--- src/rtl/rf_wb_arbiter.sv ---
// -----------------------------------------------------------------------------
// rf_wb_arbiter
//   Round-robin arbiter that shares the single write port of the register file
//   among NREQ write-back sources. It also keeps a pending-write scoreboard so
//   issue logic can stall on RAW hazards.
//
//   Optional feature macro: RF_WB_FWD_EN
//     When defined, adds a combinational forwarding path. The path exposes the
//     registered write that is in flight this cycle to two read ports.
//
// Ports
//   clk         rising-edge clock
//   rst_n       asynchronous active-low reset
//   req_valid   [NREQ]       requester i has a write pending (held until ready)
//   req_addr    [NREQ*AW]    dest register of requester i, slice [i*AW +: AW]
//   req_data    [NREQ*DW]    write data of requester i, slice [i*DW +: DW]
//   req_ready   [NREQ]       one-hot grant, combinational
//   pend_set    mark pend_addr as awaiting write-back
//   pend_addr   [AW]         register to mark pending
//   pend_mask   [2**AW]      bit r set while register r awaits write-back
//   rf_we       registered write enable to reg_file
//   rf_waddr    [AW]         registered write address to reg_file
//   rf_wdata    [DW]         registered write data to reg_file
//   fwd_raddr1/2 [AW]  (RF_WB_FWD_EN only) read addresses to compare
//   fwd_hit1/2         (RF_WB_FWD_EN only) in-flight write matches read
//   fwd_data1/2 [DW]   (RF_WB_FWD_EN only) forwarded data, 0 when no hit
// -----------------------------------------------------------------------------
module rf_wb_arbiter #(
    parameter int NREQ = 3,
    parameter int AW   = 5,
    parameter int DW   = 32
) (
    input  logic                 clk,
    input  logic                 rst_n,
    input  logic [NREQ-1:0]      req_valid,
    input  logic [NREQ*AW-1:0]   req_addr,
    input  logic [NREQ*DW-1:0]   req_data,
    output logic [NREQ-1:0]      req_ready,
    input  logic                 pend_set,
    input  logic [AW-1:0]        pend_addr,
    output logic [(2**AW)-1:0]   pend_mask,
    output logic                 rf_we,
    output logic [AW-1:0]        rf_waddr,
    output logic [DW-1:0]        rf_wdata
`ifdef RF_WB_FWD_EN
    ,
    input  logic [AW-1:0]        fwd_raddr1,
    input  logic [AW-1:0]        fwd_raddr2,
    output logic                 fwd_hit1,
    output logic                 fwd_hit2,
    output logic [DW-1:0]        fwd_data1,
    output logic [DW-1:0]        fwd_data2
`endif
);

    localparam int PW = (NREQ > 1) ? $clog2(NREQ) : 1;
    localparam int NR = 2**AW;

    // Round-robin pointer: index of the requester with highest priority.
    logic [PW-1:0] ptr_q, ptr_d;

    logic          we_q, we_d;
    logic [AW-1:0] waddr_q, waddr_d;
    logic [DW-1:0] wdata_q, wdata_d;
    logic [NR-1:0] pend_q, pend_d;

    logic          grant_any;
    logic [PW-1:0] gnt_idx;
    logic [PW-1:0] cand;
    logic [AW-1:0] gnt_addr;
    logic [DW-1:0] gnt_data;

    // Round-robin search: the first valid requester found at or after the pointer
    // wins. The search wraps modulo NREQ.
    always_comb begin
        // NOTE: every signal written here gets a default first so no latch is inferred.
        req_ready = '0;
        grant_any = 1'b0;
        gnt_idx   = '0;
        cand      = '0;
        for (int k = 0; k < NREQ; k++) begin
            cand = PW'((int'(ptr_q) + k) % NREQ);
            if (!grant_any && req_valid[cand]) begin
                grant_any = 1'b1;
                gnt_idx   = cand;
            end
        end
        if (grant_any) begin
            req_ready[gnt_idx] = 1'b1;
        end
    end

    assign gnt_addr = req_addr[int'(gnt_idx)*AW +: AW];
    assign gnt_data = req_data[int'(gnt_idx)*DW +: DW];

    always_comb begin
        ptr_d   = ptr_q;
        we_d    = 1'b0;
        waddr_d = waddr_q;
        wdata_d = wdata_q;
        pend_d  = pend_q;

        if (grant_any) begin
            ptr_d   = (gnt_idx == PW'(NREQ - 1)) ? '0 : gnt_idx + 1'b1;
            // A write to x0 is accepted but never reaches the register file.
            we_d    = (gnt_addr != '0);
            waddr_d = gnt_addr;
            wdata_d = gnt_data;
            pend_d[gnt_addr] = 1'b0;
        end

        // The set is applied after the clear, so a producer newly issued for the
        // same register keeps it pending.
        if (pend_set) begin
            pend_d[pend_addr] = 1'b1;
        end

        // x0 is hardwired zero and never pending.
        pend_d[0] = 1'b0;
    end

    // NOTE: the scoreboard is control state (not a data array), so it is reset
    //       along with the other registers.
    always_ff @(posedge clk or negedge rst_n) begin
        if (!rst_n) begin
            ptr_q   <= '0;
            we_q    <= 1'b0;
            waddr_q <= '0;
            wdata_q <= '0;
            pend_q  <= '0;
        end else begin
            // NOTE: non-blocking assignments keep all registers updating from the
            //       same pre-edge values.
            ptr_q   <= ptr_d;
            we_q    <= we_d;
            waddr_q <= waddr_d;
            wdata_q <= wdata_d;
            pend_q  <= pend_d;
        end
    end

    assign rf_we     = we_q;
    assign rf_waddr  = waddr_q;
    assign rf_wdata  = wdata_q;
    assign pend_mask = pend_q;

`ifdef RF_WB_FWD_EN
    // Zero-latency bypass of the write the register file commits this cycle.
    assign fwd_hit1  = we_q && (waddr_q == fwd_raddr1) && (fwd_raddr1 != '0);
    assign fwd_hit2  = we_q && (waddr_q == fwd_raddr2) && (fwd_raddr2 != '0);
    assign fwd_data1 = fwd_hit1 ? wdata_q : '0;
    assign fwd_data2 = fwd_hit2 ? wdata_q : '0;
`endif

endmodule
--- config.mk ---
export PLATFORM = ihp-sg13g2
export DESIGN_NAME = rf_wb_arbiter
export DESIGN_NICKNAME = d
export VERILOG_FILES = /design/src/rtl/rf_wb_arbiter.sv
export SDC_FILE = /design/constraint.sdc
export NUM_CORES = 1
export LEC_CHECK = 0
export BUFFER_PORTS_ARGS = -buffer_cell sg13g2_buf_2
export CELL_PAD_IN_SITES_DETAIL_PLACEMENT = 1
export CELL_PAD_IN_SITES_GLOBAL_PLACEMENT = 1
export CORE_ASPECT_RATIO = 0.7
export CORE_UTILIZATION = 36
export CTS_CLUSTER_SIZE = 8
export DETAILED_ROUTE_END_ITERATION = 7
export PLACE_DENSITY_LB_ADDON = 0.1
export SYNTH_ARGS = -nofsm -noshare
export SYNTH_HDL_FRONTEND = slang
export SYNTH_SLANG_ARGS = --single-unit
--- constraint.sdc ---
create_clock -name clk -period 1.77 [get_ports clk]
set_clock_uncertainty 0.2 [all_clocks]
set_input_delay 0.354 -clock clk [delete_from_list [all_inputs] [get_ports clk]]
set_output_delay 0.354 -clock clk [all_outputs]
set_load 0.05 [all_outputs]
==> tab_implementation.tex, run 1 <==
\begin{tabular}{lr}
\hline
Metric & Value \\
\hline
\multicolumn{2}{l}{\textbf{Hold path}} \\
Hold crit path type & reg -> reg \\
\multicolumn{2}{l}{\textbf{Floorplan}} \\
Die height & 152 um \\
Floorplan row count & 30 \\
Starting density of the core & 37.3\% \\
Core footprint & 18,900 um\^{}2 \\
Die X-Extent & $\sim$200 um \\
Top-level I/O count & 195 \\
Die area & 30,700 um\^{}2 \\
Count of inserted tapcells & 0 \\
\multicolumn{2}{l}{\textbf{Worst setup path}} \\
Sort of element at the end of the critical path & output port \\
Required time reported for the critical path endpoint & 1.22 ns \\
Arrival time at the worst endpoint & roughly 1.3 ns \\
Path type of the worst setup path & reg -> out \\
Crit-path max cell delay & 0.20 ns \\
Cell-by-cell listing of the critical path & buf\_1 -> nor2b\_1 -> o21ai\_1 -> and2\_2 -> inv\_4 -> nor3\_2 -> buf\_2 -> buf\_8 \\
CP Max Fanout & 4 \\
Crit-path leading delay family & buffers and inverters \\
Worst-path cell with the longest stage delay & sg13g2\_dfrbpq\_2 \\
Launching element type of the critical path & register \\
Number of buffer and inverter stages on the critical path & 4 \\
\multicolumn{2}{l}{\textbf{Routing}} \\
Remaining antenna violation count & 0 \\
Detailed-routed wire length on Metal4 & $\sim$230 um \\
Violation count after the first detailed-routing iteration & 149 \\
Routed wl Metal3 & 10,500 um \\
Total wirelength of the detailed-routed design & 21,900 um \\
First-pass iteration count of the detailed router & 4 \\
Top routing layer in use & Metal4 \\
DR vias/cell & 5.64 \\
Metal2 Routed Length & 11,100 um \\
Vias after detailed routing & 4,267 \\
Post-route DRC & 0 \\
Detail-routed net length per standard cell & 28.9 um \\
\multicolumn{2}{l}{\textbf{Finish}} \\
Most frequent standard cell in the layout excluding fill and tap cells & sg13g2\_buf\_2 \\
Commonest non-fill, non-tap cells in the layout & sg13g2\_buf\_2 (207), sg13g2\_o21ai\_1 (127), sg13g2\_nand2\_1 (81) \\
Core Util, Final & 55.1\% \\
Relative area change from synthesis to final layout & 47.9\% \\
Number of diodes added for antenna fixing & 0 \\
Number of standard cells in the final layout excluding fillers & 757 \\
Fraction of layout instances using a drive strength above 1 & 35.1\% \\
Final-layout fill cell count & 1,347 \\
Register area & 3480 um\^{}2 \\
Multi-input gate area & 3180 um\^{}2 \\
Total Nets Final & 872 \\
Finished Cell Area & 10,400 um\^{}2 \\
\multicolumn{2}{l}{\textbf{Power and ir drop}} \\
Static Leakage & 529 nW \\
Net load switching power & 2.25 mW \\
Power share of the clock group & a little over a quarter \\
Part of the power in combinational logic & 31.5\% \\
Power density normalized to cell area & 690 nW/um\^{}2 \\
Design internal power & 4.94 mW \\
Share of power burned in registers & 41.6\% \\
Proportion of total power due to net switching & 31.3\% \\
Max VDD drop & 8.39 mV \\
\multicolumn{2}{l}{\textbf{STA}} \\
Number of max-fanout violations in the final report & 1 \\
Pins over their slew limit & 0 \\
Share of the cycle needed by the critical path after routing & 102\% \\
Maximum clock frequency & 554 MHz \\
Worst hold slack & 0.0824 ns \\
Crit path time final & roughly 1.8 ns \\
Worst slew pin tran & approximately 0.28 ns \\
Final Hold Viols & 0 \\
Relative slew slack & 88.9\% \\
Unrepaired setup endpoints after global routing & true \\
Final setup violation count & 2 \\
Final critical-path setup slack & -0.0340 ns \\
\multicolumn{2}{l}{\textbf{Global routing}} \\
Number of antenna violations at the first check in global routing & 0 \\
First-pass GRT wire length & 32,600 um \\
Maximum number of pins on one net before global-route repair & 17 \\
Number of global-route vias before repair & roughly 4,600 \\
GRT Resource Usage Total & 9.40\% \\
Remaining Overflow, GRT & 0 \\
\multicolumn{2}{l}{\textbf{Synth}} \\
Average cell area after synthesis & 15.1 um\^{}2 \\
Number of nets in the synthesized netlist & between 500 and 600 \\
Number of storage elements in the synthesis netlist & 71 \\
Warnings from Yosys & 1 \\
Count of different cell masters after synthesis & 27 \\
Post-Synthesis Cells & 466 \\
Total standard cell area after synthesis & 7040 um\^{}2 \\
Seq/Total Area, Yosys & 49.4\% \\
Main synth FF type & sg13g2\_dfrbpq\_1 \\
\multicolumn{2}{l}{\textbf{CTS}} \\
Maximum count of clock buffers along a single path & 2 \\
Clock sink count & 71 \\
TritonCTS clock tree & done \\
Number of buffers inserted by hold repair at cts & 0 \\
Number of buffers inserted during clock tree synthesis & 17 \\
Root Buffer & sg13g2\_buf\_8 \\
Insertion delay of the later-clocked pin in the worst-skew pair & 0.29 ns \\
Level count of the clock H-tree & 4 \\
Clock-pin slew on the worst setup and hold paths & 0.03 ns \\
\multicolumn{2}{l}{\textbf{Place}} \\
Placed cell area & 9260 um\^{}2 \\
Port buffer count & 193 \\
Hpwl dp & 17,900 um \\
GPL Wtd Cong & 0.590 \\
Placed cell count & 699 \\
\multicolumn{2}{l}{\textbf{Flow run}} \\
Max cap viols & 0 \\
\multicolumn{2}{l}{\textbf{Run status}} \\
Violations in the final reports & max-fanout violations, negative setup slack \\
Result of the run & finished, violations left \\
\hline
\end{tabular}
area by class of cell:
cell class	instances	share of cell area, %
clock buffers	17	7.20
clock inverters	9	0.470
inverters	12	0.680
multi-input cells	348	30.5
flip-flops and latches	71	33.4
tie cells	1	0.0697
repair buffers	299	27.6
Yosys cell counts (all sizes together), types with 3 or more instances:
library cell	number	area, um^2
or2	9	81.6
o21ai	127	1150
dfrbpq	71	3480
a21o	10	132
a221oi	5	72.6
nor3	9	111
buf	34	336
nor2b	4	39.9
nand3	41	372
nand2b	36	327
a21oi	11	105
inv	12	67.1
nor2	4	29.0
or3	3	38.1
nand2	81	588
nand3b	6	76.2
worst register-to-register path: cells and delay by family, from the launching register on:
family / cells / stage delay [ns]
AOI/OAI and AO/OA: 4 / 0.51
buffers and inverters: 4 / 0.27
DFF: 1 / 0.20
and+or+nand+nor: 3 / 0.41
kinds of logic (layout without fill, tap and decap cells):
family                 Yosys count  after routing  synth area share [%]
AOI/OAI and AO/OA              153            153                  20.8
buffers and inverters           46            337                  5.72
DFF                             71             71                  49.4
muxes                            1              1                 0.258
other                            1              1                 0.103
and+or+nand+nor                194            194                  23.7
final timing paths:
check	start	endpoint	slack, ns	cells after the start
worst max-delay path	ptr_q[1]	req_ready[0]	-0.03	8
worst min register to register	rf_wdata[3]	rf_wdata[3]	0.08	2
worst max register to register	ptr_q[1]	pend_mask[28]	0.05	11
min in group asynchronous	rst_n	pend_mask[13]	0.13	1
max in group asynchronous	rst_n	pend_mask[18]	0.79	3
worst min-delay path	rf_wdata[3]	rf_wdata[3]	0.08	2
state kept, by name (all words and copies together) (netlist names):
signal     flops
rf_we          1
rf_wdata      32
ptr_q          2
rf_waddr       5
pend_mask     31
power groups by stage:
stage | combinational (mW) | clock, mW | sequential, mW
2_1_floorplan | 0.584 | 0 | 3.77
3_3_place_gp | 2.14 | 0 | 3.00
3_5_place_dp | 2.18 | 0 | 3.01
4_1_cts | 2.22 | 1.96 | 2.99
5_1_grt | 2.42 | 2.03 | 3.04
6_report | 2.26 | 1.94 | 2.99
metal layers:
layer	vias up	GRT usage [%]
Metal5	-	0
Metal4	0	0
Metal3	37	16.4
Metal2	1986	21.8
Metal1	2244	-
stage by stage:
step           power (mW)  setup slack (ns)  TNS [ns]
5_1_grt              7.48            -0.118    -0.500
3_5_place_dp         5.19            -0.170     -2.00
4_1_cts              7.17           0.00680         0
3_3_place_gp         5.14           -0.0535    -0.175
6_report             7.19           -0.0340   -0.0359
2_1_floorplan        4.36            0.0137         0
repair_timing:
| action | CTS | global route |
|---|---|---|
| pin swaps | 3 | 15 |
| resized for setup | 6 | 20 |
| endpoints found under the setup margin | 3 | 37 |
| setup buffers | 16 | 18 |
Power figures use the tool's default switching activity.
==> inputs of run 2 (changes only) <==
Settings changed: CELL_PAD_IN_SITES_DETAIL_PLACEMENT 1 to default, CELL_PAD_IN_SITES_GLOBAL_PLACEMENT 1 to default, CORE_UTILIZATION 36 to 49, CTS_CLUSTER_SIZE 8 to default.
==> run 2 against run 1 <==
Compared with the run above: hold slack got worse by 0.0023 ns; critical path type unchanged; the run still ends with max-fanout violations, negative setup slack unresolved; critical endpoint unchanged; die area decreased by 22%; clock-buffer cell count unchanged.
==> tab_implementation.tex, run 2 (synthesis results as in run 1) <==
\begin{tabular}{lr}
\hline
Metric & Value \\
\hline
\multicolumn{2}{l}{\textbf{Run status}} \\
Result of the run & finished, violations left \\
Violations in the final reports & max-fanout violations, negative setup slack \\
\multicolumn{2}{l}{\textbf{Worst setup path}} \\
Cell-by-cell listing of the critical path & nor2b\_2 -> o21ai\_1 -> and2\_2 -> inv\_4 -> buf\_8 -> nor3\_2 -> buf\_8 \\
Crit Reg-Reg Startpoint & ptr\_q[0] \\
R2R setup slack & 0.02 ns \\
Destination of the worst register-to-register timing path & ptr\_q[0] \\
Required time reported for the critical path endpoint & 1.22 ns \\
Most common cell on crit path & sg13g2\_buf\_8 \\
Crit-path max cell delay & 0.20 ns \\
Crit. path cell count & 7 \\
Sort of element at the end of the critical path & output port \\
Crit-path leading delay family & simple AND/OR/NAND/NOR gates \\
Launching element type of the critical path & register \\
Path type of the worst setup path & reg -> out \\
Number of buffer and inverter stages on the critical path & 3 \\
CP Max Fanout & 5 \\
Arrival time at the worst endpoint & 1.22 ns \\
Worst R2R Path Depth & 15 \\
Worst-path cell with the longest stage delay & sg13g2\_dfrbpq\_2 \\
\multicolumn{2}{l}{\textbf{Floorplan}} \\
Die X-Extent & 178 um \\
Die height & 135 um \\
Die area & 24,100 um\^{}2 \\
Count of inserted tapcells & 0 \\
Top-level I/O count & $\sim$200 \\
Core footprint & 14,000 um\^{}2 \\
Starting density of the core & between 50\% and 60\% \\
Floorplan row count & 26 \\
\multicolumn{2}{l}{\textbf{Power and ir drop}} \\
Max VDD drop & 10.4 mV \\
Static Leakage & 314 nW \\
Power density normalized to cell area & 686 nW/um\^{}2 \\
\multicolumn{2}{l}{\textbf{Place}} \\
Pre-CTS worst setup slack & -0.0542 ns \\
Hpwl dp & 16,000 um \\
Placed cell count & between 700 and 800 \\
Placed cell area & 9380 um\^{}2 \\
Port buffer count & 193 \\
GPL Wtd Cong & 0.555 \\
\multicolumn{2}{l}{\textbf{Routing}} \\
Detailed-routed wire length on Metal4 & 702 um \\
Metal2 Routed Length & 9790 um \\
Routed wl Metal3 & 9270 um \\
Post-route DRC & 0 \\
Remaining antenna violation count & 0 \\
Detail-routed net length per standard cell & 26.0 um \\
Vias after detailed routing & 4,334 \\
Violation count after the first detailed-routing iteration & between 300 and 400 \\
First-pass iteration count of the detailed router & 4 \\
DR vias/cell & roughly 5.7 \\
Total wirelength of the detailed-routed design & 19,800 um \\
\multicolumn{2}{l}{\textbf{Global routing}} \\
GRT Resource Usage Total & 10.8\% \\
Layer with the highest usage after global routing & Metal2 \\
Number of global-route vias before repair & 4,462 \\
Metal3 usage in global routing & 18.2\% \\
First-pass GRT wire length & 29,300 um \\
Metal2 track demand over resource & 25.7\% \\
Number of antenna violations at the first check in global routing & 0 \\
Maximum number of pins on one net before global-route repair & 17 \\
Remaining Overflow, GRT & 0 \\
Global routing usage on Metal4 & 0.153\% \\
\multicolumn{2}{l}{\textbf{CTS}} \\
Insertion delay of the later-clocked pin in the worst-skew pair & a little under 0.3 ns \\
Level count of the clock H-tree & 4 \\
TritonCTS clock tree & done \\
Clock sink count & 71 \\
Number of buffers inserted during clock tree synthesis & 17 \\
Maximum count of clock buffers along a single path & 2 \\
Root Buffer & sg13g2\_buf\_8 \\
Clock-pin slew on the worst setup and hold paths & around 0.030 ns \\
\multicolumn{2}{l}{\textbf{Hold path}} \\
Worst Hold Endpoint & rf\_wdata[16] \\
Beginning of the worst hold path & rf\_wdata[16] \\
Hold Path Stages & 2 \\
Hold crit path type & reg -> reg \\
\multicolumn{2}{l}{\textbf{Finish}} \\
Fraction of layout instances using a drive strength above 1 & 34.4\% \\
Commonest non-fill, non-tap cells in the layout & sg13g2\_buf\_2 (209), sg13g2\_o21ai\_1 (127), sg13g2\_nand2\_1 (81) \\
Finished Cell Area & $\sim$10,000 um\^{}2 \\
Total Nets Final & 876 \\
Relative area change from synthesis to final layout & 47.8\% \\
Number of diodes added for antenna fixing & 0 \\
Number of flip-flops under the largest register name & 32 \\
Most frequent standard cell in the layout excluding fill and tap cells & sg13g2\_buf\_2 \\
Number of standard cells in the final layout excluding fillers & 761 \\
\multicolumn{2}{l}{\textbf{Flow run}} \\
Max cap viols & 0 \\
\multicolumn{2}{l}{\textbf{STA}} \\
Final critical-path setup slack & -0.00372 ns \\
Unrepaired setup endpoints after global routing & true \\
Pins over their slew limit & 0 \\
Final setup violation count & 1 \\
Final Hold Viols & 0 \\
Maximum clock frequency & 564 MHz \\
Share of the cycle needed by the critical path after routing & 100\% \\
Crit path time final & roughly 1.8 ns \\
Worst slew pin tran & 0.273 ns \\
Worst hold slack & between 0.08 and 0.09 ns \\
Relative slew slack & 89.1\% \\
Number of max-fanout violations in the final report & 1 \\
\hline
\end{tabular}
run 2: cell count changes in the layout (fill, tap and decap cells not counted), sizes merged:
| cell | previous run | this run |
|---|---|---|
| buf | 316 | 320 |
run 2: per-stage QoR:
| step | total power [mW] | util (%) | TNS, ns |
|---|---|---|---|
| detailed placement | 5.17 | 67.0 | -0.678 |
| finish | 7.14 | 74.3 | -0.00372 |
| CTS | 7.13 | 73.4 | 0 |
| global route | 7.40 | 74.3 | -0.241 |
| global placement | 5.13 | 67.0 | -0.0104 |
| floorplan | 4.36 | - | 0 |
run 2: final cells by class:
cell class                 instances  area [um^2]
multi-input combinational        348         3160
sequential                        71         3480
inverter                          12         70.8
timing repair buffer             303         2880
clock inverter                     9         49.0
tie                                1         7.26
clock buffer                      17          749
fill                             648         3600
run 2: worst max path at each step:
stage,startpoint,end,slack [ns]
after global routing,ptr_q[0],req_ready[0],-0.1
after CTS,ptr_q[0],req_ready[0],0.004
final,ptr_q[0],req_ready[0],-0.004
after floorplan,req_valid[2],req_ready[0],0.01
after detailed placement,req_valid[0],pend_mask[3],-0.05
after global placement,req_valid[2],pend_mask[1],-0.005
run 2: repair_timing:
action                                  in CTS  in global routing
setup buffers                               11                 11
endpoints found under the setup margin       2                 10
resized for setup                            9                 10
hold buffers                                 0                  0
pin swaps                                    3                  5
run 2: power by group:
part	switching [mW]	total, mW	internal (mW)
combinational	1.48	2.23	0.753
sequential	0.173	2.99	2.82
clock	0.549	1.91	1.36
run 2: worst reg2reg max path: stages (launching register included):
cell and delay [ns]:
sg13g2_dfrbpq_2 0.20, sg13g2_nor2b_2 0.09, sg13g2_o21ai_1 0.10, sg13g2_and2_2 0.15, sg13g2_inv_4 0.04, sg13g2_buf_8 0.07, sg13g2_nor3_2 0.15, sg13g2_buf_1 0.11
sg13g2_buf_2 0.07, sg13g2_buf_2 0.07, sg13g2_buf_2 0.06, sg13g2_buf_1 0.06, sg13g2_buf_1 0.07, sg13g2_buf_1 0.07, sg13g2_buf_1 0.06, sg13g2_a21o_1 0.06
run 2: per-layer routing:
layer   vias up  part of all wire, %
Metal2     1967                   49
Metal3      125                   47
Metal5        -                 0.12
Metal1     2238                    -
Metal4        4                  3.5
==> inputs of run 3 (changes only) <==
Settings changed: CORE_UTILIZATION 49 to 50, CTS_BUF_LIST from default to sg13g2_buf_4 sg13g2_buf_8.
==> run 3 against run 2 <==
Compared with the run above: the run ends with max-fanout violations unresolved; combinational power shrank 2%; first-iteration DRC count is 25% lower; final area down 5.5%; hold slack improved by 0.0020 ns; wire length is 1.4% lower; sequential power hardly changed; via count is 2.5% lower; flip-flop and latch count did not move; largest power group unchanged; highest routed layer unchanged.
==> tab_implementation.tex, run 3 (synthesis results as in run 1) <==
\begin{tabular}{lr}
\hline
Metric & Value \\
\hline
\multicolumn{2}{l}{\textbf{Routing}} \\
Remaining antenna violation count & 0 \\
Total wirelength of the detailed-routed design & 19,500 um \\
Detail-routed net length per standard cell & approximately 26 um \\
First-pass iteration count of the detailed router & 4 \\
Post-route DRC & 0 \\
Vias after detailed routing & 4,227 \\
DR vias/cell & 5.70 \\
Violation count after the first detailed-routing iteration & 235 \\
\multicolumn{2}{l}{\textbf{CTS}} \\
TritonCTS clock tree & done \\
Number of buffers inserted during clock tree synthesis & 17 \\
Maximum count of clock buffers along a single path & 2 \\
Clock-pin slew on the worst setup and hold paths & 0.03 ns \\
Root Buffer & sg13g2\_buf\_8 \\
Insertion delay of the later-clocked pin in the worst-skew pair & 0.22 ns \\
Number of buffers inserted by hold repair at cts & 0 \\
Level count of the clock H-tree & 4 \\
Clock sink count & 71 \\
\multicolumn{2}{l}{\textbf{Power and ir drop}} \\
Proportion of total power due to net switching & 33.0\% \\
Part of the power in combinational logic & 34.4\% \\
Power share of the clock group & 18.4\% \\
Design internal power & 4.25 mW \\
Max VDD drop & 10.4 mV \\
Static Leakage & 291 nW \\
Net load switching power & 2.09 mW \\
Share of power burned in registers & between 40\% and 50\% \\
Total power draw & about 6.3 mW \\
Power density normalized to cell area & 644 nW/um\^{}2 \\
\multicolumn{2}{l}{\textbf{Run status}} \\
Violations in the final reports & max-fanout violations \\
Result of the run & finished, violations left \\
\multicolumn{2}{l}{\textbf{Worst setup path}} \\
Launching element type of the critical path & input pin \\
Path type of the worst setup path & in -> out \\
Worst R2R Path Depth & 10 \\
CP Max Fanout & 7 \\
Sort of element at the end of the critical path & output port \\
Arrival time at the worst endpoint & 1.20 ns \\
Required time reported for the critical path endpoint & 1.22 ns \\
\multicolumn{2}{l}{\textbf{Global routing}} \\
First-pass GRT wire length & about 29,000 um \\
Number of global-route vias before repair & 4,330 \\
Number of antenna violations at the first check in global routing & 0 \\
Remaining Overflow, GRT & 0 \\
Maximum number of pins on one net before global-route repair & 17 \\
GRT Resource Usage Total & 10.9\% \\
\multicolumn{2}{l}{\textbf{Finish}} \\
Core Util, Final & between 70 and 80\% \\
Total Nets Final & 856 \\
Fraction of layout instances using a drive strength above 1 & 33.9\% \\
Most frequent standard cell in the layout excluding fill and tap cells & sg13g2\_buf\_2 \\
Number of diodes added for antenna fixing & 0 \\
Final-layout fill cell count & around 630 \\
Number of flip-flops under the largest register name & 32 \\
Finished Cell Area & approximately 9800 um\^{}2 \\
Relative area change from synthesis to final layout & 39.8\% \\
Number of standard cells in the final layout excluding fillers & 741 \\
Commonest non-fill, non-tap cells in the layout & sg13g2\_buf\_2 (202), sg13g2\_o21ai\_1 (127), sg13g2\_nand2\_1 (81) \\
\multicolumn{2}{l}{\textbf{STA}} \\
Maximum clock frequency & 569 MHz \\
Relative slew slack & between 80\% and 90\% \\
Unrepaired setup endpoints after global routing & true \\
Share of the cycle needed by the critical path after routing & just under 100\% \\
Crit path time final & between 1.5 and 2 ns \\
Worst slew pin tran & 0.298 ns \\
Number of max-fanout violations in the final report & 1 \\
Final setup violation count & 0 \\
Pins over their slew limit & 0 \\
Final critical-path setup slack & 0.0114 ns \\
Final Hold Viols & 0 \\
\multicolumn{2}{l}{\textbf{Hold path}} \\
Hold crit path type & reg -> reg \\
Hold Path Stages & 2 \\
\multicolumn{2}{l}{\textbf{Place}} \\
Hpwl dp & 16,100 um \\
Port buffer count & $\sim$190 \\
GPL Wtd Cong & approximately 0.57 \\
Placed cell count & 710 \\
Pre-CTS worst setup slack & -0.0432 ns \\
Placed cell area & 9300 um\^{}2 \\
\multicolumn{2}{l}{\textbf{Floorplan}} \\
Count of inserted tapcells & 0 \\
Die height & 134 um \\
Die area & 23,700 um\^{}2 \\
Die X-Extent & 177 um \\
Top-level I/O count & 195 \\
Core footprint & 13,300 um\^{}2 \\
Floorplan row count & 25 \\
Starting density of the core & about 53\% \\
\multicolumn{2}{l}{\textbf{Flow run}} \\
Max cap viols & 0 \\
\hline
\end{tabular}
[run 3: changes by cell type in the layout (fill, tap and decap cells not counted)]
cell | before | now
sg13g2_nor2b_2 | 2 | 1
sg13g2_buf_4 | 4 | 5
sg13g2_buf_2 | 209 | 202
sg13g2_buf_1 | 73 | 63
sg13g2_buf_8 | 18 | 30
sg13g2_nor2b_1 | 2 | 3
sg13g2_buf_16 | 16 | 0
[run 3: final timing paths]
path / startpoint / end / slack, ns
setup / recovery: req_valid[0] / req_ready[0] / 0.01
hold / removal: rf_wdata[11] / rf_wdata[11] / 0.08
setup reg to reg: ptr_q[0] / pend_mask[1] / 0.09
hold reg to reg: rf_wdata[11] / rf_wdata[11] / 0.08
max in group asynchronous: rst_n / rf_wdata[25] / 0.77
min in group asynchronous: rst_n / pend_mask[27] / 0.28
[run 3: stage by stage]
stage,hold WS [ns],setup TNS (ns)
after floorplan,0.134,0
after global placement,0.0712,0
after detailed placement,0.0765,-0.380
after CTS,0.0848,0
after global routing,0.0974,-0.0695
final,0.0821,0
[run 3: layer usage]
layer	wire length, um	GRT usage, %	up-vias
Metal3	9360	18.9	87
Metal5	48	0	-
Metal2	9620	25.5	1935
Metal1	-	-	2201
Metal4	486	0	4
[run 3: critical path: stages]
cell,delay (ns)
sg13g2_buf_2,0.06
sg13g2_buf_2,0.09
sg13g2_inv_1,0.04
sg13g2_o21ai_1,0.11
sg13g2_and2_2,0.14
sg13g2_inv_4,0.05
sg13g2_buf_2,0.09
sg13g2_nor3_2,0.15
sg13g2_buf_8,0.13
[run 3: timing repair]
action                     CTS  global route
pin swaps                    1             3
setup buffers                1             5
setup endpoints to repair    1             3
gates resized for setup      6             4
gates cloned                 0             0
[run 3: layout make-up]
class	instances	area [um^2]	area share [%]
inverters	12	70.8	0.719
clock buffers	17	401	4.08
multi-input cells	348	3160	32.1
clock inverters	9	49.0	0.498
repair buffers	283	2670	27.1
tie cells	1	7.26	0.0738
flip-flops and latches	71	3480	35.4
[run 3: power groups by stage]
| stage | clock network [mW] | logic [mW] | registers, mW |
|---|---|---|---|
| 6_report | 1.17 | 2.18 | 2.99 |
| 5_1_grt | 1.26 | 2.32 | 3.02 |
| 4_1_cts | 1.19 | 2.18 | 2.99 |
| 3_5_place_dp | 0 | 2.16 | 3.01 |
| 3_3_place_gp | 0 | 2.13 | 2.99 |
| 2_1_floorplan | 0 | 0.584 | 3.77 |
